===== config.mk =====
export PLATFORM = ihp-sg13g2
export DESIGN_NAME = signed_seq_divider
export DESIGN_NICKNAME = d
export VERILOG_FILES = /design/src/rtl/signed_seq_divider_pkg.sv /design/src/rtl/div_restore_step.sv /design/src/rtl/signed_seq_divider.sv
export SDC_FILE = /design/constraint.sdc
export NUM_CORES = 1
export LEC_CHECK = 0
export ABC_AREA = 0
export BUFFER_PORTS_ARGS = -buffer_cell sg13g2_buf_2
export CORE_MARGIN = 22
export CORE_UTILIZATION = 55
export DETAILED_ROUTE_END_ITERATION = 8
export PLACE_DENSITY = 0.77
export SYNTH_ARGS = -nofsm -noshare
export SYNTH_HDL_FRONTEND = slang
export SYNTH_HIERARCHICAL = 1
export SYNTH_SLANG_ARGS = --single-unit

===== constraint.sdc =====
create_clock -name clk -period 11.79 [get_ports clk]
set_clock_uncertainty 0.05 [all_clocks]
set_input_delay 2.9475 -clock clk [delete_from_list [all_inputs] [get_ports clk]]
set_output_delay 2.9475 -clock clk [all_outputs]
set_load 0.02 [all_outputs]

===== src/rtl/signed_seq_divider_pkg.sv =====
// Shared constants for the signed sequential divider.
// It holds the state encoding, the default operand width and the divide-by-zero quotient pattern.
package signed_seq_divider_pkg;

    localparam int DIV_WIDTH_DEFAULT = 32;

    typedef enum logic [1:0] {
        IDLE = 2'd0,
        RUN  = 2'd1,
        FIX  = 2'd2
    } div_state_e;

    // Every quotient bit is set to this value on divide-by-zero, giving all ones.
    localparam logic DBZ_QUOTIENT_BIT = 1'b1;

endpackage


===== src/rtl/div_restore_step.sv =====
// One radix-2 restoring division step: shift in one dividend bit, trial-subtract the
// divisor magnitude, then keep the difference or restore the shifted remainder.
module div_restore_step #(
    parameter int WIDTH = 32
) (
    input  logic [WIDTH-1:0] rem_in,
    input  logic             shift_in,
    input  logic [WIDTH-1:0] divisor_mag,
    output logic [WIDTH-1:0] rem_out,
    output logic             q_bit
);

    logic [WIDTH:0] shifted_s;
    logic [WIDTH:0] trial_s;
    logic           borrow_s;
    logic           unused_msb_s;

    assign shifted_s = {rem_in, shift_in};
    assign {borrow_s, trial_s} = {1'b0, shifted_s} - {2'b00, divisor_mag};
    assign q_bit = ~borrow_s;
    // The result is always below divisor_mag, so bit WIDTH of the trial value is never needed.
    assign rem_out = q_bit ? trial_s[WIDTH-1:0] : shifted_s[WIDTH-1:0];
    assign unused_msb_s = trial_s[WIDTH];

endmodule


===== src/rtl/signed_seq_divider.sv =====
// Iterative signed divider with C (truncating) semantics. It produces one quotient bit per clock
// on magnitudes and fixes the signs in a final cycle.
module signed_seq_divider
    import signed_seq_divider_pkg::*;
#(
    parameter int WIDTH = DIV_WIDTH_DEFAULT
) (
    input  logic             clk,
    input  logic             rst,
    input  logic             start,
    input  logic [WIDTH-1:0] dividend,
    input  logic [WIDTH-1:0] divisor,
    output logic             busy,
    output logic             done,
    output logic [WIDTH-1:0] quotient,
    output logic [WIDTH-1:0] remainder,
    output logic             div_by_zero
);

    localparam int CW = $clog2(WIDTH);
    localparam logic [CW-1:0] CNT_ONE  = CW'(1);
    localparam logic [CW-1:0] CNT_LAST = CW'(WIDTH - 1);
    localparam logic [WIDTH-1:0] ZERO_W = {WIDTH{1'b0}};

    div_state_e      state_r, state_next_s;
    logic [CW-1:0]   count_r, count_next_s;
    logic [WIDTH-1:0] prem_r, prem_next_s;
    logic [WIDTH-1:0] dq_r, dq_next_s;
    logic [WIDTH-1:0] dvs_r, dvs_next_s;
    logic            neg_q_r, neg_q_next_s;
    logic            neg_r_r, neg_r_next_s;
    logic            busy_r, busy_next_s;
    logic            done_r, done_next_s;
    logic            dbz_r, dbz_next_s;
    logic [WIDTH-1:0] quot_r, quot_next_s;
    logic [WIDTH-1:0] rem_r, rem_next_s;
    logic [WIDTH-1:0] step_rem_s;
    logic            step_q_s;

    // dq_r starts as the dividend magnitude and fills with quotient bits from the right as it drains.
    div_restore_step #(.WIDTH(WIDTH)) u_step (
        .rem_in      (prem_r),
        .shift_in    (dq_r[WIDTH-1]),
        .divisor_mag (dvs_r),
        .rem_out     (step_rem_s),
        .q_bit       (step_q_s)
    );

    // Next-state and next-datapath logic; every register holds unless its state updates it.
    always_comb begin
        state_next_s = state_r;
        count_next_s = count_r;
        prem_next_s  = prem_r;
        dq_next_s    = dq_r;
        dvs_next_s   = dvs_r;
        neg_q_next_s = neg_q_r;
        neg_r_next_s = neg_r_r;
        busy_next_s  = busy_r;
        done_next_s  = 1'b0;
        dbz_next_s   = dbz_r;
        quot_next_s  = quot_r;
        rem_next_s   = rem_r;
        case (state_r)
            IDLE: begin
                if (start) begin
                    if (divisor == ZERO_W) begin
                        quot_next_s = {WIDTH{DBZ_QUOTIENT_BIT}};
                        rem_next_s  = dividend;
                        dbz_next_s  = 1'b1;
                        done_next_s = 1'b1;
                    end else begin
                        neg_q_next_s = dividend[WIDTH-1] ^ divisor[WIDTH-1];
                        neg_r_next_s = dividend[WIDTH-1];
                        dq_next_s    = dividend[WIDTH-1] ? (ZERO_W - dividend) : dividend;
                        dvs_next_s   = divisor[WIDTH-1] ? (ZERO_W - divisor) : divisor;
                        prem_next_s  = ZERO_W;
                        count_next_s = {CW{1'b0}};
                        busy_next_s  = 1'b1;
                        state_next_s = RUN;
                    end
                end else begin
                    state_next_s = IDLE;
                end
            end
            RUN: begin
                prem_next_s  = step_rem_s;
                dq_next_s    = {dq_r[WIDTH-2:0], step_q_s};
                count_next_s = count_r + CNT_ONE;
                if (count_r == CNT_LAST) begin
                    state_next_s = FIX;
                end else begin
                    state_next_s = RUN;
                end
            end
            FIX: begin
                quot_next_s  = neg_q_r ? (ZERO_W - dq_r) : dq_r;
                rem_next_s   = neg_r_r ? (ZERO_W - prem_r) : prem_r;
                dbz_next_s   = 1'b0;
                done_next_s  = 1'b1;
                busy_next_s  = 1'b0;
                state_next_s = IDLE;
            end
            default: begin
                busy_next_s  = 1'b0;
                state_next_s = IDLE;
            end
        endcase
    end

    // FSM state register.
    always_ff @(posedge clk or posedge rst) begin
        if (rst) begin
            state_r <= IDLE;
        end else begin
            state_r <= state_next_s;
        end
    end

    // Datapath and registered-output update; reset discards any division in flight.
    always_ff @(posedge clk or posedge rst) begin
        if (rst) begin
            count_r <= {CW{1'b0}};
            prem_r  <= ZERO_W;
            dq_r    <= ZERO_W;
            dvs_r   <= ZERO_W;
            neg_q_r <= 1'b0;
            neg_r_r <= 1'b0;
            busy_r  <= 1'b0;
            done_r  <= 1'b0;
            dbz_r   <= 1'b0;
            quot_r  <= ZERO_W;
            rem_r   <= ZERO_W;
        end else begin
            count_r <= count_next_s;
            prem_r  <= prem_next_s;
            dq_r    <= dq_next_s;
            dvs_r   <= dvs_next_s;
            neg_q_r <= neg_q_next_s;
            neg_r_r <= neg_r_next_s;
            busy_r  <= busy_next_s;
            done_r  <= done_next_s;
            dbz_r   <= dbz_next_s;
            quot_r  <= quot_next_s;
            rem_r   <= rem_next_s;
        end
    end

    assign busy        = busy_r;
    assign done        = done_r;
    assign div_by_zero = dbz_r;
    assign quotient    = quot_r;
    assign remainder   = rem_r;

endmodule


[After elaboration in Yosys (flattened, before gate mapping)]
Index checks and enable logic that the tools add are counted.
Cells by class
  add/subtract/negate cells: 6
  bitwise gates (word level): 4
  muxes and demuxes: 33
  reduce and logical (&&, ||, !) cells: 8
  eq/ne operators: 7
Operator list (count)
  two-way mux 32 bit: 13
  one-hot mux 32 bit (2 select lines): 4
  subtractor 1 x 32 -> 32 bit, first input constant: 4
  subtractor 33 x 32 -> 34 bit: 1
  logical NOT 32 bit: 1
  AND reduction 3 bit: 4
  two-way mux 5 bit: 2
  one-hot mux 5 bit (2 select lines): 1
  two-way mux 1 bit: 6
  two-way mux 2 bit: 3
  != test 2 bit, second input constant: 3
  one-hot mux 1 bit (2 select lines): 3
  adder 5 x 1 -> 5 bit, second input constant: 1
  equality test 5 bit, second input constant: 1
  one-hot mux 2 bit (2 select lines): 1
  nonzero test 2 bit: 2
  != test 3 bit, second input constant: 1
  NOT 1 bit: 3
  equality test 2 x 1 -> 1 bit, second input constant: 1
  equality test 2 bit, second input constant: 1
  logical NOT 2 bit: 1
  bitwise XOR 1 bit: 1
Word-level totals
  register bits: 172
  bits of input ports: 67
  output and inout bits: 67
  word-level logic and storage cells: 70

[Logic depth before layout (Yosys ltp)]
Gate-level depths: netlist of the first run.
  word-level depth: 5
  gate-level depth with buffers: 17
  depth with buffers taken out: 13

[Hierarchy]
The synthesis of the first run kept the hierarchy.
Modules (own cells, without submodules)
  signed_seq_divider: cells an instance 1073, area an instance 17449.2 µm², times used 1
  div_restore_step: cells an instance 337, area an instance 3429.1 µm², times used 1

[Worst setup path after synthesis of the first run]
OpenSTA, ideal clock, no wires.
  path type: in2reg
  start point: input divisor[0]
  end point: register quot_r[10] (netlist: quotient[10])
  slack: 7.616 ns
  arrival: 3.996 ns
  data required time: 11.612 ns
  stages: 9
  buffers on the path: 4
  setup time: 0.128 ns
  path through: nor4_2 -> and4_1 -> buf_8 -> nand4_1 -> and2_1 -> buf_8 -> buf_16 -> buf_8 -> a22oi_1
Between the ends
  word-level cells in the longest chain between the ends: 3
Ends and longest elaborated chain
  start: declaration: RTL line signed_seq_divider.sv:12  | input logic [WIDTH-1:0] divisor,
  logical NOT 32 bit: RTL line signed_seq_divider.sv:66  | if (divisor == ZERO_W) begin
  != test 2 bit (no source line)
  AND reduction 3 bit (no source line)
  end signal: assignment: RTL line signed_seq_divider.sv:143  | quot_r <= quot_next_s;
  end: declaration: RTL line signed_seq_divider.sv:35  | logic [WIDTH-1:0] quot_r, quot_next_s;
No other way between the ends.
A chain may end at the register's enable or synchronous reset.

[Final worst setup path of the first run]
  start point: input divisor[0]
  end point: register quot_r[21] (netlist: quotient[21])
The elaborated chain is that of the path after synthesis.

==> flow_summary.toml, run 1 <==
[outcome]
outcome = "complete, but fails checks"
violations = "fanout limit"

[pwr]
irDropWorstVdd_mv = 3.47
finalPower_mw = 2.96
leakagePower_nw = 1020
power_density_nw_per_um2 = 126

[global_route]
grt_overflow_total = 0
grt_max_degree = 17
first_global_vias = 10200
grt_pass1_wl_um = 65800
grt_usage_pct = 9.64
antenna_found_initial = 0

[hold_path]
hold_path_class = "flop to flop"

[die]
tapCellCount = 0
std_cell_rows = 51
io_pins = 134
die_y_um = 239
die_area_um2 = 57000
core_area_um2 = 37500
die_w_um = 239
start_util_pct = 55.7

[worst_setup_path]
crit_fanout = 8
crit_top_cell = "buf_1"
crit_arrival_ns = 5.22
cp_cell_sequence = "buf_2 > nor4_2 > and4_1 > nand4_1 > and2_1 > buf_1 > buf_1 > buf_1 > buf_1 > buf_1 > buf_1 > buf_1 > a22oi_1"
start_kind = "primary input"
endpoint_kind = "flop"
crit_family = "buffers and inverters"
cpPeakStageDelay_ns = 0.29
cp.required_ns = 11.98
critPathKind = "primary input to flop"
path_buf_inv = 8
critPathSlowestCell = "and4_1"

[route]
drc_errors = 0
post_drt_via_cell_ratio = 6.41
firstDrtPassIters = 5
wirelength_um = 42100
first_iter_violations = 587
routedWlPerCell_um = 25.7
vias = 10500
ant_nets = 0

[sta]
hold_viol_final = 0
fanout_violations = 1
slew_violations = 0
period_needed_ns = 5.03
tns_ns = 0
fmax_ghz = 0.199
slew_headroom_pct = 80.8
worst_slack_ns = 6.76
fin_crit_sh_pct = 42.7
rsz0062_at_grt = "no"
setup_violations = 0
worst_slew_pin_slew_ns = 0.480

[synthesis]
syn_nets = 1477
syn_area_um2 = 20900
syn_avg_cell_area_um2 = 14.8
netlist_instances = 1410
synthDistinctLibCells = 39
ys_ff_latch = 172
seq_area_frac_synth_pct = 40.4
yosys_warnings = 4

[layout]
fill_cells = 1938
ff_latch_area_um2 = 8430
nets = 1692
diodes = 0
multiInputGateArea_um2 = 10500
area_growth_pct = 12.3
drive_above_1_share_pct = 12.6

[clocking]
clk_latency_ns = 0.38
cts_setup_buffers = 0
cts_buffer_depth = 3
h-tree-depth = 5
clkTransAtPathRegs_ns = 0.03
cts_tree = "done"
cts_made_buffers = 49
cts_resized = 0
root_buffer = "buf_8"
clock_sinks = 172
cts_hold_buf = 0

[place]
port_buffers = 133
gp_congestion = 0.552
preCtsSetupSlack_ns = 6.36
hpwlAfterDp_um = 33800

[flow_run]
max_cap_viol_count = 0
through the flow:
stage	cells	util (%)	hold WS (ns)	instance area [um^2]
floorplan	1410	-	0.210	20900
global placement	1574	58.4	0.234	21900
detailed placement	1574	58.4	0.235	21900
CTS	1635	62.5	0.244	23400
global route	1635	62.5	0.250	23400
finish	1635	62.5	0.242	23400
registers in the layout, indices dropped and copies added (netlist names), 2 cells and up:
name and count:
dvs_r 32, count_r 5, remainder 32, dq_r 32
prem_r 32, quotient 32, state_r 2
per-layer routing:
metal   GRT usage, %  vias up  routed length, um  part of all wire (%)
Metal3          15.4      269              18900                    45
Metal4         0.350        0               1840                   4.4
Metal5             0        -                  0                     0
Metal2          23.8     4831              21300                    51
Metal1             -     5377                  -                     -
power by group:
part	internal, mW	switching [mW]
clock network	0.406	0.196
registers	1.08	0.159
logic	0.514	0.608
total	2.00	0.963
cell families (layout without fill, tap and decap cells):
family,count (synthesis),after routing,share of synthesized area (%)
simple gates,427,427,18.5
buf+inv,239,464,9.33
mux,9,9,0.782
xor+xnor,178,178,12.4
compound gates,385,385,18.6
flops,172,172,40.4
cell usage after synthesis (all sizes together):
master	count	area share [%]
a21o	9	0.56
a21oi	70	3.1
a221oi	32	2.2
a22oi	98	5.1
and2	11	0.48
and3	5	0.30
and4	4	0.28
buf	97	5.5
dfrbpq	172	40
inv	142	3.8
mux2	9	0.78
nand2	116	4.1
nand2b	34	1.5
nand3	20	0.87
nand3b	8	0.49
nand4	11	0.57
nor2	70	2.4
nor2b	25	1.1
nor3	37	1.6
nor4	20	1.5
o21ai	176	7.6
or2	48	2.1
or3	9	0.55
or4	9	0.63
xnor2	113	7.9
xor2	65	4.5
worst reg2reg max path, stage by stage (launching register included):
cell	delay (ns)
dfrbpq_1	0.25
nand2b_2	0.18
a221oi_1	0.20
or4_1	0.15
nand4_1	0.34
a22oi_1	0.23
a21oi_2	0.18
a21o_2	0.20
a22oi_1	0.09
o21ai_1	0.15
buf_1	0.15
buf_1	0.12
buf_1	0.11
buf_1	0.15
nand2_1	0.07
xnor2_1	0.09
a22oi_1	0.09
inv_1	0.04
final cells by class:
class	instances	area share [%]
clock inverter	12	0.279
sequential	172	35.9
clock buffer	49	6.42
multi-input combinational	999	44.8
inverter	142	3.42
timing repair buffer	261	9.11
cells in the final DEF, fill, tap and decap left out, types with 9 or more instances in the layout:
cell      instances
buf_1           128
nand2_1         113
xor2_1           65
or4_1             9
nor2_1           70
a221oi_1         32
o21ai_1         176
or3_1             9
dfrbpq_1        172
inv_1           153
buf_16           16
a22oi_1          98
nor2b_1          23
a21oi_1          68
nor4_1           12
buf_8            33
nand4_1          11
nand2b_1         33
mux2_1            9
xnor2_1         113
or2_1            43
nor3_1           36
nand3_1          20
and2_1           11
buf_2           133
final timing paths:
path / slack (ns) / startpoint / end / cells past startpoint
worst max-delay path: 6.76 / divisor[0] / quotient[21] / 13
min in group asynchronous: 2.83 / rst / quotient[22] / 2
worst max register to register: 8.81 / dq_r[31] / prem_r[5] / 17
worst min register to register: 0.24 / quotient[0] / quotient[0] / 2
max in group asynchronous: 7.46 / rst / dvs_r[2] / 8
worst min-delay path: 0.24 / quotient[0] / quotient[0] / 2
Note: power is estimated with default switching activity, not from simulation.
==> run 2: changes to the inputs <==
CORE_UTILIZATION = 54   (was 55)
PLACE_DENSITY = 0.78   (was 0.77)
clock period = 4.2 ns   (was 11.79 ns; I/O delays follow)
==> run 2 against run 1 <==
The run still ends with fanout limit unresolved; global-route usage rose by 0.17 points; hold slack got worse by 0.0051 ns; worst setup slack lost 5.6 ns; total power increased to 2.8 times the previous value; combinational power rose to 2.8 times the previous value; routed wire length is 3.1% higher; cell area shrank 0.11%; non-clock buffer count decreased by 4; sequential power rose to 2.8 times the previous value; die area increased by 1.5%; first-iteration DRC count up 3.2%; critical endpoint is now prem_r[6]; largest cell class unchanged.
==> flow_summary.toml, run 2 (synthesis gave the netlist of run 1 again) <==
[worst_setup_path]
cp.required_ns = 4.40
r2r_setup_slack_ns = 1.19
endpoint_kind = "flop"
reg2reg_to = "prem_r[6]"
startpoint = "dq_r[31]"
critPathKind = "flop to flop"
critPathSlowestCell = "nand4_1"
cpPeakStageDelay_ns = 0.34
start_kind = "flop"
crit_fanout = 8
cp_cell_sequence = "nand2b_2 > a221oi_1 > or4_1 > nand4_1 > a22oi_1 > a21oi_2 > a21o_2 > a22oi_1 > o21ai_1 > buf_1 > buf_1 > buf_1 > nand2_1 > xnor2_1 > a22oi_1 > inv_1"
crit_arrival_ns = 3.21
ff2ff_path_depth = 16
r2r_start = "dq_r[31]"

[route]
drc_errors = 0
first_iter_violations = 606
vias = 10500
routedWlPerCell_um = 26.6
wirelength_um = 43400
post_drt_via_cell_ratio = 6.43
ant_nets = 0
firstDrtPassIters = 4

[global_route]
grt_overflow_total = 0
grt_usage_pct = 9.81
antenna_found_initial = 0
grt_max_degree = 17
grt_pass1_wl_um = 67700
first_global_vias = 10300

[die]
die_w_um = 241
tapCellCount = 0
die_y_um = 241
io_pins = 134
core_area_um2 = 37800
die_area_um2 = 57900
start_util_pct = 55.2
std_cell_rows = 51

[pwr]
leakagePower_nw = 1050
power_density_nw_per_um2 = 356
irDropWorstVdd_mv = 11.1

[place]
gp_congestion = 0.555
port_buffers = 133
hpwlAfterDp_um = 34600
preCtsSetupSlack_ns = 1.07
dp.cells = 1570

[hold_path]
hold_path_class = "flop to flop"
hold_depth = 2
hp-start = "quotient[0]"
whs_endpoint = "quotient[0]"

[sta]
period_needed_ns = 3.01
worst_slew_pin_slew_ns = 0.398
slew_violations = 0
worst_slack_ns = 1.19
fmax_ghz = 0.332
setup_violations = 0
fin_crit_sh_pct = 71.7
tns_ns = 0
rsz0062_at_grt = "no"
slew_headroom_pct = 84.1
fanout_violations = 1
hold_viol_final = 0

[layout]
area_growth_pct = 12.1
nets = 1688
diodes = 0
layout_commonest_cell = "o21ai_1"
utilization_pct = 61.9
instances_no_fill = 1631
drive_above_1_share_pct = 12.8
mostFrequentLayoutCells = "176 x o21ai_1, 172 x dfrbpq_1, 152 x inv_1, 134 x buf_2, 123 x buf_1"

[clocking]
clkTransAtPathRegs_ns = 0.03
cts_made_buffers = 49
clk_latency_ns = 0.37
cts_hold_buf = 0
clock_sinks = 172
h-tree-depth = 5
root_buffer = "buf_8"
cts_tree = "done"
cts_resized = 0
cts_setup_buffers = 0
cts_buffer_depth = 3

[outcome]
violations = "fanout limit"
outcome = "complete, but fails checks"

[flow_run]
max_cap_viol_count = 0
run 2: cell count changes in the layout (fill, tap and decap cells not counted):
| cell | change |
|---|---|
| buf_1 | -5 |
| buf_2 | +1 |
| inv_2 | +1 |
| inv_1 | -1 |
run 2: worst max-delay path, delay by kind of cell (launching register included):
family                 cells  cell delay [ns]
AND/OR/NAND/NOR            4             0.73
AO/OA/AOI/OAI              7             1.24
flip-flops                 1             0.24
buffers and inverters      4             0.55
XOR/XNOR                   1             0.10
run 2: worst max-delay path by stage:
stage,cells past startpoint,end
CTS,16,prem_r[6]
global route,16,prem_r[0]
finish,16,prem_r[6]
floorplan,1,busy
detailed placement,10,remainder[23]
global placement,9,quotient[13]
run 2: per-stage QoR:
stage | hold WS [ns] | total power [mW] | cell area (um^2)
global route | 0.253 | 8.86 | 23400
floorplan | 0.210 | 6.03 | 20900
CTS | 0.240 | 8.31 | 23400
finish | 0.237 | 8.34 | 23400
detailed placement | 0.229 | 6.61 | 21800
global placement | 0.221 | 6.48 | 21800
run 2: area by class of cell:
class	count	area, um^2
clock buffer	49	1500
clock inverter	12	65.3
fill	1957	14400
inverter	142	804
multi-input combinational	999	10500
sequential	172	8430
timing repair buffer	257	2110
run 2: metal layers:
metal | share of wire (%) | up-vias | global-route usage, % | routed length, um
Metal5 | 0 | - | 0 | 0
Metal4 | 5.0 | 0 | 0.257 | 2190
Metal1 | - | 5364 | - | -
Metal2 | 51 | 4799 | 24.5 | 22100
Metal3 | 44 | 325 | 15.4 | 19100
run 2: power breakdown:
group | internal, mW | switching (mW) | total, mW
Combinational | 1.44 | 1.73 | 3.17
Sequential | 3.03 | 0.455 | 3.48
Clock | 1.14 | 0.547 | 1.69
==> run 3: changes to the inputs <==
clock period = 2.55 ns   (was 4.2 ns; I/O delays follow)
==> run 3 against run 2 <==
Die area did not move; clock power rose by 64%; combinational power grew 73%; the flow still finishes with violations (fanout limit); largest cell class unchanged.
==> flow_summary.toml, run 3 (synthesis gave the netlist of run 1 again) <==
[worst_setup_path]
crit_arrival_ns = 2.55
critPathCapture = "prem_r[26]"
r2r_setup_slack_ns = 0.20
cp_cell_sequence = "nand2b_2 > a221oi_1 > or4_1 > nand4_1 > a22oi_1 > a21oi_2 > buf_1 > a221oi_1 > o21ai_1 > and3_1 > o21ai_1 > xnor2_1 > a22oi_1 > inv_1"
ff2ff_path_depth = 14
path_depth = 14
critPathKind = "flop to flop"
critPathSlowestCell = "a22oi_1"
start_kind = "flop"
crit_fanout = 6
path_buf_inv = 2
endpoint_kind = "flop"
cp.required_ns = 2.75
startpoint = "dq_r[31]"
r2r_start = "dq_r[31]"
reg2reg_to = "prem_r[26]"
crit_family = "compound AO/OA/AOI/OAI gates"
cpPeakStageDelay_ns = 0.23

[clocking]
cts_resized = 0
cts_tree = "done"
cts_setup_buffers = 0
cts_hold_buf = 0
clk_latency_ns = 0.37
cts_buffer_depth = 3
clkTransAtPathRegs_ns = 0.03
h-tree-depth = 5
cts_made_buffers = 49
clock_sinks = 172
root_buffer = "buf_8"

[sta]
slew_headroom_pct = 81.3
fin_crit_sh_pct = 92.0
slew_violations = 0
tns_ns = 0
fmax_ghz = 0.426
hold_viol_final = 0
worst_slew_pin_slew_ns = 0.470
setup_violations = 0
holdWs_ns = 0.242
rsz0062_at_grt = "no"
period_needed_ns = 2.35
fanout_violations = 1

[pwr]
leakagePower_nw = 1030
power_density_nw_per_um2 = 587
irDropWorstVdd_mv = 18.1
finalPower_mw = 13.9

[global_route]
antenna_found_initial = 0
grt_overflow_total = 0
grt_usage_pct = 9.86
first_global_vias = 10300
grt_max_degree = 17
grt_pass1_wl_um = 67800

[route]
post_drt_via_cell_ratio = 6.40
drc_errors = 0
wirelength_um = 43800
firstDrtPassIters = 5
first_iter_violations = 614
routedWlPerCell_um = 26.4
vias = 10600
ant_nets = 0

[place]
hpwlAfterDp_um = 35100
port_buffers = 133
gp_congestion = 0.558

[layout]
diodes = 0
layout_commonest_cell = "o21ai_1"
area_growth_pct = 13.7
nets = 1716
drive_above_1_share_pct = 14.0
mostFrequentLayoutCells = "176 x o21ai_1, 172 x dfrbpq_1, 152 x inv_1, 152 x buf_2, 126 x buf_1"

[flow_run]
max_cap_viol_count = 0

[die]
start_util_pct = 55.2
die_area_um2 = 57900
std_cell_rows = 51
die_w_um = 241
core_area_um2 = 37800
tapCellCount = 0
io_pins = 134
die_y_um = 241

[hold_path]
hold_path_class = "flop to flop"

[outcome]
violations = "fanout limit"
outcome = "complete, but fails checks"
## run 3: cell types whose count changed in the layout (fill, tap and decap cells not counted)
cell / change
buf_2: +18
buf_8: +4
buf_1: +3
buf_4: +3
## run 3: routing by layer
| metal | share of wire, % | wire, um | global-route usage [%] |
|---|---|---|---|
| Metal2 | 51 | 22300 | 24.7 |
| Metal3 | 44 | 19300 | 15.6 |
| Metal4 | 4.8 | 2100 | 0.0905 |
| Metal5 | 0.043 | 19 | 0 |
## run 3: cell type report
type                            count  area, um^2
Fill cell                        1947       14100
Clock buffer                       49        1500
Sequential cell                   172        8430
Timing Repair Buffer              285        2430
Clock inverter                     12        65.3
Inverter                          142         804
Multi-Input combinational cell    999       10500
## run 3: report_power, final
group	switching [mW]	internal, mW	total (mW)
logic	2.99	2.50	5.49
registers	0.701	4.99	5.69
clock network	0.891	1.87	2.77
## run 3: through the flow
stage | instances | utilization (%) | cell area (um^2) | setup slack (ns)
2_1_floorplan | 1410 | - | 20900 | 0.167
6_report | 1659 | 62.7 | 23700 | 0.204
5_1_grt | 1659 | 62.7 | 23700 | 0.0881
3_5_place_dp | 1596 | 58.5 | 22200 | 0.132
3_3_place_gp | 1596 | 58.5 | 22200 | 0.188
4_1_cts | 1657 | 62.7 | 23700 | 0.106
## run 3: worst reg2reg max path, delay by kind of cell (launching register included)
family | cells | stage delay, ns
AOI/OAI and AO/OA | 7 | 1.01
and+or+nand+nor | 4 | 0.62
DFF | 1 | 0.22
buffers and inverters | 2 | 0.20
xor gates and xnor gates | 1 | 0.11
## run 3: worst min-delay path by stage
stage	cells past startpoint	slack, ns	end	start
global route	2	0.25	quotient[13]	quotient[13]
finish	2	0.24	remainder[0]	remainder[0]
detailed placement	2	0.23	quotient[0]	quotient[0]
floorplan	2	0.21	dvs_r[16]	dvs_r[16]
CTS	2	0.24	quotient[0]	quotient[0]
global placement	2	0.23	busy	busy
